<file path="config.mk">
export PLATFORM = asap7
export DESIGN_NAME = fetch_receive_buffered
export DESIGN_NICKNAME = d
export VERILOG_FILES = /design/src/rtl/fetch_receive_buffered_pkg.sv /design/src/rtl/fetch_receive_buffered_fifo.sv /design/src/rtl/fetch_receive_buffered.sv
export SDC_FILE = /design/constraint.sdc
export NUM_CORES = 1
export LEC_CHECK = 0
export BUFFER_PORTS_ARGS = -buffer_cell BUFx4_ASAP7_75t_R
export CAP_MARGIN = 20
export CORE_MARGIN = 1
export CORE_UTILIZATION = 50
export CORNER = WC
export CTS_CLUSTER_SIZE = 14
export DETAILED_ROUTE_END_ITERATION = 7
export MAX_ROUTING_LAYER = M5
export PLACE_DENSITY = 0.71
export SLEW_MARGIN = 30
export SYNTH_ARGS = -nofsm -noshare
export SYNTH_HDL_FRONTEND = slang
export SYNTH_HIERARCHICAL = 1
export SYNTH_MINIMUM_KEEP_SIZE = 0
export SYNTH_SLANG_ARGS = --single-unit
export TNS_END_PERCENT = 10
</file>
<file path="constraint.sdc">
# times in ps, capacitances in fF
create_clock -name clock -period 649 [get_ports clock]
set_clock_uncertainty 15 [all_clocks]
set_input_delay 129.8 -clock clock [delete_from_list [all_inputs] [get_ports clock]]
set_output_delay 129.8 -clock clock [all_outputs]
set_load 5 [all_outputs]
</file>
<file path="src/rtl/fetch_receive_buffered_pkg.sv">
// Shared constants and helpers for the buffered fetch receive stage.
// Holds the NOP encoding, a log2 helper and the FIFO entry width.
package fetch_receive_buffered_pkg;

  localparam logic [31:0] RV_NOP = 32'h0000_0013;

  function automatic int fr_clog2(input int n);
    int r;
    r = 0;
    while ((1 << r) < n) r++;
    return r;
  endfunction

  function automatic int fr_entry_w(input int dw, input int aw);
    return dw + aw;
  endfunction

endpackage

</file>
<file path="src/rtl/fetch_receive_buffered_fifo.sv">
// DEPTH-entry synchronous FIFO holding {instruction, pc} pairs.
// Flush clears it in one cycle; push and pop may coincide at any occupancy.
module fetch_buffer_fifo
  import fetch_receive_buffered_pkg::*;
#(
  parameter int WIDTH = 64,
  parameter int DEPTH = 4
) (
  input  logic                      clock,
  input  logic                      reset,
  input  logic                      clear,
  input  logic                      push,
  input  logic                      pop,
  input  logic [WIDTH-1:0]          wdata,
  output logic [WIDTH-1:0]          rdata,
  output logic [fr_clog2(DEPTH):0]  count,
  output logic                      full,
  output logic                      empty
);

  localparam int PTR_W = fr_clog2(DEPTH);
  localparam int CNT_W = PTR_W + 1;

  logic [WIDTH-1:0] mem_q [DEPTH];
  logic [WIDTH-1:0] mem_d [DEPTH];
  logic [PTR_W-1:0] wr_q, wr_d;
  logic [PTR_W-1:0] rd_q, rd_d;
  logic [CNT_W-1:0] cnt_q, cnt_d;

  always_comb begin
    mem_d = mem_q;
    wr_d  = wr_q;
    rd_d  = rd_q;
    cnt_d = cnt_q;
    if (clear) begin
      wr_d  = '0;
      rd_d  = '0;
      cnt_d = '0;
    end else begin
      if (push) begin
        mem_d[wr_q] = wdata;
        wr_d        = wr_q + PTR_W'(1);
      end
      if (pop) rd_d = rd_q + PTR_W'(1);
      unique case (1'b1)
        push && !pop: cnt_d = cnt_q + CNT_W'(1);
        pop && !push: cnt_d = cnt_q - CNT_W'(1);
        default: ;
      endcase
    end
  end

  always_ff @(posedge clock) begin
    if (reset) begin
      wr_q  <= '0;
      rd_q  <= '0;
      cnt_q <= '0;
    end else begin
      wr_q  <= wr_d;
      rd_q  <= rd_d;
      cnt_q <= cnt_d;
    end
  end

  // Payload storage needs no reset; count gates every read.
  always_ff @(posedge clock) begin
    mem_q <= mem_d;
  end

  assign rdata = mem_q[rd_q];
  assign count = cnt_q;
  assign full  = (cnt_q == CNT_W'(DEPTH));
  assign empty = (cnt_q == '0);

endmodule

</file>
<file path="src/rtl/fetch_receive_buffered.sv">
// Buffered fetch receive stage: credit tracking, post-flush response
// dropping and a FIFO between instruction memory and decode.
module fetch_receive_buffered
  import fetch_receive_buffered_pkg::*;
#(
  parameter int                    DATA_WIDTH      = 32,
  parameter int                    ADDRESS_BITS    = 32,
  parameter int                    DEPTH           = 4,
  parameter logic [DATA_WIDTH-1:0] NOP             = DATA_WIDTH'(RV_NOP),
  parameter int                    SCAN_CYCLES_MIN = 0,
  parameter int                    SCAN_CYCLES_MAX = 1000
) (
  input  logic                    clock,
  input  logic                    reset,
  input  logic                    flush,
  input  logic                    stall,
  input  logic                    fetch_issue,
  input  logic                    i_mem_valid,
  input  logic [DATA_WIDTH-1:0]   i_mem_data,
  input  logic [ADDRESS_BITS-1:0] i_mem_address,
  output logic [DATA_WIDTH-1:0]   instruction,
  output logic [ADDRESS_BITS-1:0] inst_PC,
  output logic                    valid,
  output logic                    buffer_full,
  output logic                    overflow,
  input  logic                    scan
);

  localparam int PTR_W = fr_clog2(DEPTH);
  localparam int CNT_W = PTR_W + 1;
  localparam int ENT_W = fr_entry_w(DATA_WIDTH, ADDRESS_BITS);

  logic [CNT_W-1:0] out_q, out_d;
  logic [CNT_W-1:0] drop_q, drop_d;
  logic             ovf_q, ovf_d;
  int               cycle_q, cycle_d;

  logic [CNT_W-1:0] fifo_count;
  logic             fifo_full;
  logic             fifo_empty;
  logic [ENT_W-1:0] head;
  logic             accept;
  logic             push;
  logic             pop;
  logic [CNT_W:0]   credit_sum;

  assign valid  = !fifo_empty && !flush;
  assign pop    = valid && !stall;
  assign accept = i_mem_valid && !flush && (drop_q == '0);
  assign push   = accept && (!fifo_full || pop);

  fetch_buffer_fifo #(
    .WIDTH (ENT_W),
    .DEPTH (DEPTH)
  ) u_fifo (
    .clock (clock),
    .reset (reset),
    .clear (flush),
    .push  (push),
    .pop   (pop),
    .wdata ({i_mem_data, i_mem_address}),
    .rdata (head),
    .count (fifo_count),
    .full  (fifo_full),
    .empty (fifo_empty)
  );

  always_comb begin
    out_d   = out_q;
    drop_d  = drop_q;
    ovf_d   = ovf_q;
    cycle_d = cycle_q + 1;
    unique case (1'b1)
      fetch_issue && !i_mem_valid: out_d = out_q + CNT_W'(1);
      !fetch_issue && i_mem_valid: begin
        if (out_q == '0) ovf_d = 1'b1;
        else out_d = out_q - CNT_W'(1);
      end
      default: ;
    endcase
    // Responses still owed to the killed path must be swallowed.
    if (flush) begin
      if (!i_mem_valid) drop_d = out_q;
      else if (out_q != '0) drop_d = out_q - CNT_W'(1);
      else drop_d = '0;
    end else if (i_mem_valid && drop_q != '0) begin
      drop_d = drop_q - CNT_W'(1);
    end
    if (accept && fifo_full && !pop) ovf_d = 1'b1;
  end

  always_ff @(posedge clock) begin
    if (reset) begin
      out_q   <= '0;
      drop_q  <= '0;
      ovf_q   <= 1'b0;
      cycle_q <= 0;
    end else begin
      out_q   <= out_d;
      drop_q  <= drop_d;
      ovf_q   <= ovf_d;
      cycle_q <= cycle_d;
    end
  end

  assign credit_sum  = {1'b0, fifo_count} + {1'b0, out_q};
  assign buffer_full = credit_sum >= (CNT_W+1)'(DEPTH);
  assign overflow    = ovf_q;
  assign instruction = valid ? head[ENT_W-1:ADDRESS_BITS] : NOP;
  assign inst_PC     = valid ? head[ADDRESS_BITS-1:0] : '0;

`ifndef SYNTHESIS
  always @(posedge clock) begin
    if (!reset && scan &&
        cycle_q >= SCAN_CYCLES_MIN && cycle_q <= SCAN_CYCLES_MAX)
      $display("scan cyc=%0d count=%0d out=%0d drop=%0d inst=%h pc=%h",
               cycle_q, fifo_count, out_q, drop_q,
               head[ENT_W-1:ADDRESS_BITS], head[ADDRESS_BITS-1:0]);
  end
`endif

endmodule
</file>
==> results by group, run 1 <==
Timing
  – Period utilization: 1.03
  – Final setup TNS: -865 ps
  – Post-layout minimum cycle time: 671 ps
  – Slew HR: 0.447
  – Final setup margin: -21.8 ps
  – Fin Hold WS: 28.4 ps
  – Final hold viol count: 0
  – RSZ-0062 raised after global routing: yes
  – Fin. max-slew vios: 0
  – Fmax: 1.49 GHz
  – Worst slew pin tran: 177 ps
  – Final setup vio count: 62

Cells and area
  – Fin area: 212 sq um
  – Layout cell share with drive strength beyond 1: 0.351
  – Number of inserted diodes: 0
  – Utilization after layout: 0.569
  – Nets: 1643
  – Synthesis-to-finish area growth: 12.2%
  – Post-Layout Cell Count: 1734

Setup path
  – Worst R2R End: u_fifo/mem_q[138]
  – WP data required: 504 ps
  – R2r worst-path depth: 8
  – Startpoint types: flip-flop
  – Setup Crit Path Kind: reg2out
  – Reg-to-Reg Start: u_fifo/count[2]
  – Max FO, Critical Path: 12
  – Crit path DAT: 526 ps
  – Crit path capture type: primary output
  – R2r setup slk: 97 ps

Routing
  – Drt first pass iters: 4
  – DRC: 0
  – Drt wl/cell: 2.06 um
  – Drt via density: 6.94
  – Routed Antenna Nets: 0
  – Final wirelength: 3.57 mm
  – Iter 0 DRT Violations: 204
  – Vias: 12000

Placement
  – Pre-CTS setup slack: 55.2 ps
  – Port bufs: 136
  – Placement Cell Area: 197 sq um
  – Placer congestion estimate: 0.571
  – Placed cells: 1662
  – DP HPWL: 2.24 mm

Job
  – Max-cap viol count: 0

Global routing
  – First-pass GRT wire length: 5.69 mm
  – Grt ovf: 0
  – GRT Resource Usage Total: 0.122
  – Vias in the first global route: 11500
  – Largest net degree at the start of global routing: 66

Clock tree
  – CTS root buffer: BUFx4
  – Worst skew pair latency: 133 ps
  – Clock Path Buffers: 3
  – CTS Buf Count: 35
  – Clk slew on worst S/H paths: 22 ps
  – CTS H-tree lvls: 2
  – Clock sink count: 270
  – CTS tree: built

Hold path
  – Worst Hold End: u_fifo/mem_q[235]
  – Hold path start: i_mem_data[11]
  – WHS Path Cells: 2
  – Worst hold path class: in2reg

Die
  – Io pins: 138
  – Die area: 459 sq um
  – Core Region: 372 sq um
  – Die width: 21.4 um
  – Initial Util: 0.507
  – Die height: 21.4 um
  – # rows: 71

Yosys
  – Seq/Total Area, Yosys: 0.418
  – Mapped Cells: 1439
  – Top cells by area, synth: DFFHQNx1 (42%), AO21x1 (12%), NOR2x1 (12%), OA211x2 (4.1%), BUFx12f (4.0%)
  – Seq cells post-synth: 270
  – Most common cell in the synthesized netlist: DFFHQNx1
  – Mapped Nets: 1510
  – Yosys top cell by area: DFFHQNx1
  – Mapped Area: 189 sq um
  – Netlist cell types: 31
  – Synth async-reset ratio: 0
  – Post-synth top area share: 0.418
  – Avg Cell Area, Syn: 0.131 sq um
  – Warnings from Yosys: 33
  – Top cells by count, synth: DFFHQNx1 (270), AO21x1 (262), NOR2x1 (260)
  – Predominant post-synthesis flop cell: DFFHQNx1

Power
  – Pleak: 3190 nW
  – Post-layout power: 0.973 mW
  – Pwr per Cell Area: 4600 nW/um^2
  – Max VDD drop: 0.00135 V

Outcome
  – Failing checks: setup timing
  – Status: finished, violations left
metal layers:
layer,vias up,wire (um),global-route usage,part of all wire
M6,0,0,-,0
M5,0,107,0.0219,0.030
M1,4999,-,-,-
M4,123,252,0.0230,0.071
M2,6407,1590,0.233,0.44
M7,-,0,-,0
M3,506,1620,0.181,0.45
cells in the final DEF (no fill, tap or decap), drive strengths merged, types with 2 or more instances in the layout:
| cell type | synthesis | layout |
|---|---|---|
| XNOR2 | 3 | 3 |
| NOR2 | 260 | 260 |
| OA21 | 11 | 11 |
| BUF | 110 | 263 |
| OR4 | 3 | 3 |
| OR2 | 64 | 64 |
| AO21 | 328 | 328 |
| OA211 | 67 | 67 |
| DFFHQN | 270 | 270 |
| OAI21 | 65 | 65 |
| AOI211 | 2 | 2 |
| INV | 85 | 85 |
| OR3 | 10 | 10 |
| AND4 | 9 | 9 |
| NAND2 | 71 | 71 |
| AND3 | 11 | 11 |
| AND2 | 66 | 66 |
critical path, cell delays in order, from the launching register on:
cell,delay (ps)
DFFHQNx3,121
BUFx6f,47
BUFx12f,36
BUFx12f,32
OA211x2,48
AO21x1,40
AND2x2,36
BUFx6f,30
timing repair:
action,4_1_cts,5_1_grt
setup endpoints to repair,65,65
pin swaps,1,3
hold buffers,1,0
setup buffers,3,2
resized for setup,126,10
cloned,8,1
hold endpoints to repair,1,0
how the worst max path moves through the flow:
stage / start / endpoint / slack [ps]
6_report: u_fifo/rd_q[0] / instruction[8] / -22
2_1_floorplan: u_fifo/count[1] / u_fifo/mem_q[200] / 124
3_3_place_gp: flush / u_fifo/mem_q[20] / 61
3_5_place_dp: flush / u_fifo/mem_q[20] / 55
4_1_cts: u_fifo/rd_q[0] / instruction[25] / -27
5_1_grt: u_fifo/rd_q[0] / inst_PC[24] / -43
report_power, final:
part | total (mW) | switching [mW] | leakage [nW] | internal (mW)
Combinational | 0.158 | 0.0581 | 2180 | 0.0976
Sequential | 0.504 | 0.0356 | 873 | 0.467
Clock | 0.311 | 0.133 | 145 | 0.177
Total | 0.973 | 0.227 | 3190 | 0.742
logic make-up after synthesis:
group | count (synthesis) | synth area share
simple gates | 496 | 0.232
compound gates | 474 | 0.247
flops | 270 | 0.418
buf+inv | 195 | 0.0994
xor+xnor | 3 | 0.00255
fa+ha+maj | 1 | 0.000696
layout make-up:
| cell class | instances | area [sq um] |
|---|---|---|
| Timing Repair Buffer | 206 | 25.4 |
| Tap cell | 142 | 4.14 |
| Sequential cell | 270 | 78.8 |
| Multi-Input combinational cell | 974 | 91.1 |
| Clock buffer | 57 | 8.09 |
| Fill cell | 1910 | 160 |
| Inverter | 85 | 4.01 |
registers in the layout, indices dropped and copies added, names as in the netlist:
register      flops
out_q             3
u_fifo/mem_q    256
u_fifo/rd_q       2
drop_q            3
u_fifo/count      3
u_fifo/wr_q       2
overflow          1
Note: power is estimated with default switching activity, not from simulation.
==> run 2, diff against run 1 <==
--- a/config.mk
+++ b/config.mk
@@ -5,6 +5,7 @@
 export SDC_FILE = /design/constraint.sdc
 export NUM_CORES = 1
 export LEC_CHECK = 0
+export ABC_CLOCK_PERIOD_IN_PS = 550
 export BUFFER_PORTS_ARGS = -buffer_cell BUFx4_ASAP7_75t_R
 export CAP_MARGIN = 20
 export CORE_MARGIN = 1
@@ -13,7 +14,8 @@
 export CTS_CLUSTER_SIZE = 14
 export DETAILED_ROUTE_END_ITERATION = 7
 export MAX_ROUTING_LAYER = M5
-export PLACE_DENSITY = 0.71
+export PLACE_DENSITY = 0.73
+export SETUP_SLACK_MARGIN = 20.0
 export SLEW_MARGIN = 30
 export SYNTH_ARGS = -nofsm -noshare
 export SYNTH_HDL_FRONTEND = slang
==> constraint.sdc (replaced) <==
# times in ps, capacitances in fF
create_clock -name clock -period 550 [get_ports clock]
set_clock_uncertainty 15 [all_clocks]
set_input_delay 110 -clock clock [delete_from_list [all_inputs] [get_ports clock]]
set_output_delay 110 -clock clock [all_outputs]
set_load 5 [all_outputs]
==> run 2 against run 1 <==
Net effect: power is 20% higher; sequential cell count stayed put; sequential power is 18% higher; critical path depth stayed put; utilization is 1.9 points higher; combinational power is 23% higher; cell area is 3.3% higher; hold slack worse by 19 ps; register-to-register slack worse by 79 ps; sequential share of layout area is 1.2 points lower; largest power group unchanged; the run still ends with setup timing unresolved.
==> results by group, run 2 (synthesis gave the netlist of run 1 again) <==
Die
  – Die height: 21.4 um
  – # rows: 71
  – Initial Util: 0.507
  – Die area: 459 sq um
  – Core Region: 372 sq um
  – Die width: 21.4 um
  – Io pins: 138

Cells and area
  – Top reg by flops: u_fifo/mem_q
  – Number of inserted diodes: 0
  – Nets: 1704
  – Synthesis-to-finish area growth: 15.9%
  – Fillcell total: 1930
  – Commonest cells after routing, fill and taps aside: DFFHQNx1 (267), AO21x1 (262), NOR2x1 (260)
  – Commonest non-fill, non-tap cell in the layout: DFFHQNx1
  – Storage cell area: 78.8 sq um
  – Utilization after layout: 0.588
  – Max reg flops: 256
  – Multi-input combinational cell area: 91.2 sq um
  – Layout cell share with drive strength beyond 1: 0.376

Timing
  – Worst slew pin tran: 179 ps
  – Period utilization: 1.17
  – Fmax: 1.55 GHz
  – Final setup margin: -95.6 ps
  – Fin. max-slew vios: 0
  – Slew HR: 0.442
  – Final setup TNS: -5630 ps
  – Fin Hold WS: 9.04 ps
  – Final setup vio count: 66
  – RSZ-0062 raised after global routing: yes
  – Final hold viol count: 0
  – Post-layout minimum cycle time: 646 ps

Routing
  – Iter 0 DRT Violations: 285
  – M4 wire length: 247 um
  – Drt via density: 6.80
  – Wl on M2: 1.55 mm
  – M3 WL post-DR: 1.67 mm
  – DRC: 0
  – Drt wl/cell: 1.98 um
  – Vias: 12200
  – Drt first pass iters: 3
  – Routed Antenna Nets: 0
  – Final wirelength: 3.56 mm

Power
  – Sequential power share: 0.511
  – Clock network fraction of design power: 0.322
  – Pwr per Cell Area: 5320 nW/um^2
  – Post-layout power: 1.16 mW
  – Pleak: 3360 nW
  – Sw Share: 0.233
  – P_sw: 0.271 mW
  – P_int: 0.888 mW
  – Comb power frac: 0.167
  – Max VDD drop: 0.00208 V

Hold path
  – Worst hold path class: in2reg
  – WHS Path Cells: 3
  – Worst Hold End: out_q[1]
  – Hold path start: reset

Clock tree
  – Clock Path Buffers: 3
  – CTS Buf Count: 35
  – Worst skew pair latency: 138 ps
  – Clk slew on worst S/H paths: 22 ps
  – CTS root buffer: BUFx4
  – Clock sink count: 270
  – CTS H-tree lvls: 2
  – CTS tree: built

Setup path
  – Worst R2R End: u_fifo/mem_q[78]
  – R2r worst-path depth: 8
  – Crit path DAT: 521 ps
  – Reg-to-Reg Start: u_fifo/count[2]
  – R2r setup slk: 18 ps
  – Max FO, Critical Path: 8
  – WP data required: 425 ps
  – Crit path capture type: primary output
  – Setup Crit Path Kind: reg2out
  – Startpoint types: flip-flop

Placement
  – Port bufs: 136
  – DP HPWL: 2.17 mm
  – Placer congestion estimate: 0.573

Outcome
  – Status: finished, violations left
  – Failing checks: setup timing

Global routing
  – First-pass GRT wire length: 5.60 mm
  – Vias in the first global route: 11400
  – Largest net degree at the start of global routing: 66
  – Grt ovf: 0
  – GRT Resource Usage Total: 0.120

Job
  – Max-cap viol count: 0
[run 2: cell count changes in the layout (fill, tap and decap cells not counted), sizes merged]
cell and change:
BUF +63, INV +1
[run 2: how the worst max path moves through the flow]
stage	depth (start not counted)	slack [ps]	start	endpoint
2_1_floorplan	9	25	u_fifo/count[1]	u_fifo/mem_q[200]
3_3_place_gp	8	-1	stall	u_fifo/mem_q[215]
3_5_place_dp	8	-4	stall	u_fifo/mem_q[215]
4_1_cts	7	-106	u_fifo/rd_q[0]	instruction[9]
5_1_grt	7	-122	u_fifo/rd_q[0]	instruction[11]
6_report	7	-96	u_fifo/rd_q[0]	instruction[11]
[run 2: power by group through the flow]
stage	combinational (mW)	clock, mW	sequential (mW)
after floorplan	0.156	0	0.605
after global placement	0.181	0	0.608
after detailed placement	0.182	0	0.608
after CTS	0.188	0.379	0.594
after global routing	0.204	0.395	0.597
final	0.194	0.375	0.594
[run 2: routing by layer]
layer	vias to the layer above	GRT usage	share of wire
M1	5124	-	-
M2	6469	0.223	0.43
M7	-	-	0
M4	121	0.0230	0.069
M5	0	0.0212	0.028
M3	518	0.181	0.47
M6	0	-	0
[run 2: what timing repair did]
| item | CTS | global route |
|---|---|---|
| cloned | 7 | 6 |
| setup buffers | 2 | 3 |
| endpoints found under the setup margin | 75 | 210 |
| endpoints found under the hold margin | 52 | 141 |
| hold buffers | 21 | 44 |
| gates resized for setup | 93 | 83 |
| pin swaps | 3 | 11 |
[run 2: cell type report]
cell class / instances / area share
well taps: 142 / 0.0189
repair buffers: 267 / 0.147
flip-flops and latches: 270 / 0.361
inverters: 85 / 0.0181
clock inverters: 1 / 0.000334
multi-input cells: 974 / 0.417
clock buffers: 59 / 0.0381
[run 2: worst max-delay path: stages, from the launching register on]
cell	delay, ps
DFFHQNx3	117
BUFx12f	43
BUFx12f	34
BUFx6f	34
OA211x2	48
AO21x1	34
AND2x2	34
BUFx6f	31
[run 2: stage by stage]
stage          std cells  setup WS (ps)  area, sq um
3_3_place_gp        1657         -0.970          198
4_1_cts             1747           -106          212
6_report            1798          -95.6          219
5_1_grt             1798           -122          219
2_1_floorplan       1439           24.9          189
3_5_place_dp        1657          -4.27          198
==> run 3, diff against run 2 <==
--- a/config.mk
+++ b/config.mk
@@ -5,6 +5,7 @@
 export SDC_FILE = /design/constraint.sdc
 export NUM_CORES = 1
 export LEC_CHECK = 0
+export ABC_AREA = 1
 export ABC_CLOCK_PERIOD_IN_PS = 550
 export BUFFER_PORTS_ARGS = -buffer_cell BUFx4_ASAP7_75t_R
 export CAP_MARGIN = 20
==> run 3 against run 2 <==
Net effect: the flow still finishes with violations (setup timing); cell area rose by 2.5%; hold slack got worse by 0.74 ps; synthesized area rose by 1.6%; wire length rose by 0.79%; sequential power rose by 4.0%; register-to-register slack got worse by 9 ps; first-iteration DRC count fell by 46%; fmax rose by 0.52%; count of clock-buffer cells in the layout did not move; power rose by 3.9%.
==> results by group, run 3 <==
Outcome
  – Status: finished, violations left
  – Failing checks: setup timing

Routing
  – Vias: 12200
  – Final wirelength: 3.59 mm
  – Iter 0 DRT Violations: 153
  – Routed Antenna Nets: 0
  – Drt wl/cell: 2.09 um
  – Drt first pass iters: 4
  – DRC: 0
  – Drt via density: 7.07

Clock tree
  – Clk slew on worst S/H paths: 23 ps
  – Clock Path Buffers: 3
  – CTS root buffer: BUFx4
  – CTS H-tree lvls: 2
  – Worst skew pair latency: 132 ps
  – CTS Buf Count: 35
  – CTS tree: built
  – Clock sink count: 270

Cells and area
  – Nets: 1627
  – Top reg by flops: u_fifo/mem_q
  – Multi-input combinational cell area: 100 sq um
  – Fillcell total: 1952
  – Fin area: 224 sq um
  – Synthesis-to-finish area growth: 16.9%
  – Layout cell share with drive strength beyond 1: 0.294
  – Max reg flops: 256
  – Number of inserted diodes: 0
  – Storage cell area: 78.8 sq um
  – Commonest non-fill, non-tap cell in the layout: NAND2x1
  – Commonest cells after routing, fill and taps aside: NAND2x1 (271), DFFHQNx1 (268), OAI21x1 (262)
  – Post-Layout Cell Count: 1722

Timing
  – Final hold viol count: 0
  – Worst slew pin tran: 126 ps
  – Final setup TNS: -4883 ps
  – RSZ-0062 raised after global routing: yes
  – Post-layout minimum cycle time: 642 ps
  – Final setup margin: -92.3 ps
  – Slew HR: 0.605
  – Fin. max-slew vios: 0
  – Period utilization: 1.17
  – Final setup vio count: 65
  – Fmax: 1.56 GHz
  – Fin Hold WS: 8.30 ps

Setup path
  – Max FO, Critical Path: 6
  – Startpoint types: flip-flop
  – WP data required: 425 ps
  – Crit path DAT: 517 ps
  – Setup Crit Path Kind: reg2out
  – Crit path capture type: primary output

Global routing
  – Vias in the first global route: 11500
  – Largest net degree at the start of global routing: 69
  – First-pass GRT wire length: 5.52 mm
  – Grt ovf: 0
  – GRT Resource Usage Total: 0.117

Die
  – Die width: 21.6 um
  – Core Region: 380 sq um
  – Io pins: 138
  – Die height: 21.6 um
  – # rows: 72
  – Die area: 466 sq um
  – Initial Util: 0.504

Yosys
  – Seq/Total Area, Yosys: 0.411
  – Avg Cell Area, Syn: 0.138 sq um
  – Most common cell in the synthesized netlist: NAND2x1
  – Mapped Area: 192 sq um
  – Mapped Nets: 1459
  – Post-synth top area share: 0.411
  – Warnings from Yosys: 33
  – Predominant post-synthesis flop cell: DFFHQNx1
  – Top cells by area, synth: DFFHQNx1 (41%), OAI21x1 (16%), NAND2x1 (15%), AO21x1 (12%), BUFx12f (4.1%)
  – Top cells by count, synth: NAND2x1 (333), DFFHQNx1 (270), OAI21x1 (262)
  – Netlist cell types: 30
  – Synth async-reset ratio: 0
  – Seq cells post-synth: 270
  – Yosys top cell by area: DFFHQNx1
  – Mapped Cells: 1388

Power
  – Pleak: 3380 nW
  – Max VDD drop: 0.00201 V
  – Pwr per Cell Area: 5390 nW/um^2

Job
  – Max-cap viol count: 0

Placement
  – Placer congestion estimate: 0.571
  – Placed cells: 1618
  – DP HPWL: 2.32 mm
  – Placement Cell Area: 202 sq um
  – Port bufs: 136
  – Pre-CTS setup slack: 5.78 ps

Hold path
  – Worst hold path class: in2reg
[run 3: metal layers]
metal / part of all wire / vias to the layer above / wire length (um) / global-route usage
M7: 0 / - / 0 / -
M6: 0 / 0 / 0 / -
M5: 0.028 / 0 / 99 / 0.0196
M4: 0.067 / 122 / 240 / 0.0238
M3: 0.50 / 433 / 1800 / 0.188
M2: 0.40 / 6660 / 1450 / 0.205
M1: - / 4954 / - / -
[run 3: critical path, cell delays in order, from the launching register on]
cell	delay, ps
DFFHQNx3	109
BUFx6f	45
INVx8	19
BUFx12f	30
BUFx6f	25
AO21x1	25
AO21x1	26
NAND2x1	17
OR3x1	52
BUFx6f	35
[run 3: final timing paths]
path                      from                 to  slack (ps)  cells past startpoint
min          i_mem_address[22]  u_fifo/mem_q[214]           8                      3
max             u_fifo/rd_q[1]     instruction[4]         -92                      9
min reg2reg  u_fifo/mem_q[138]  u_fifo/mem_q[138]          60                      1
max reg2reg    u_fifo/count[0]  u_fifo/mem_q[133]           9                     12
[run 3: where the power goes]
| part | leakage [nW] | internal, mW | switching [mW] | total, mW |
|---|---|---|---|---|
| clock network | 149 | 0.215 | 0.158 | 0.374 |
| registers | 875 | 0.571 | 0.0461 | 0.618 |
| logic | 2360 | 0.119 | 0.0946 | 0.216 |
[run 3: area by class of cell]
type | instances | area share
clock buffer | 59 | 0.0372
multi-input combinational | 988 | 0.447
sequential | 270 | 0.352
tap | 144 | 0.0187
inverter | 21 | 0.00599
timing repair buffer | 240 | 0.140
[run 3: logic make-up after synthesis]
group	share of synthesized area
adder cells (fa/ha/maj)	0.000685
AND/OR/NAND/NOR	0.211
AO/OA/AOI/OAI	0.289
XOR/XNOR	0.000837
buffers and inverters	0.0878
flip-flops	0.411
[run 3: timing repair]
action,in CTS,in global routing
hold buffers,1,25
pin swaps,0,63
setup buffers,6,6
hold endpoints to repair,3,30
cloned,1,6
endpoints found under the setup margin,206,319
gates resized for setup,88,195
[run 3: stage by stage]
stage | total power [mW] | util
5_1_grt | 1.24 | 0.590
6_report | 1.21 | 0.590
3_3_place_gp | 0.837 | 0.530
4_1_cts | 1.21 | 0.562
3_5_place_dp | 0.839 | 0.530
2_1_floorplan | 0.798 | -
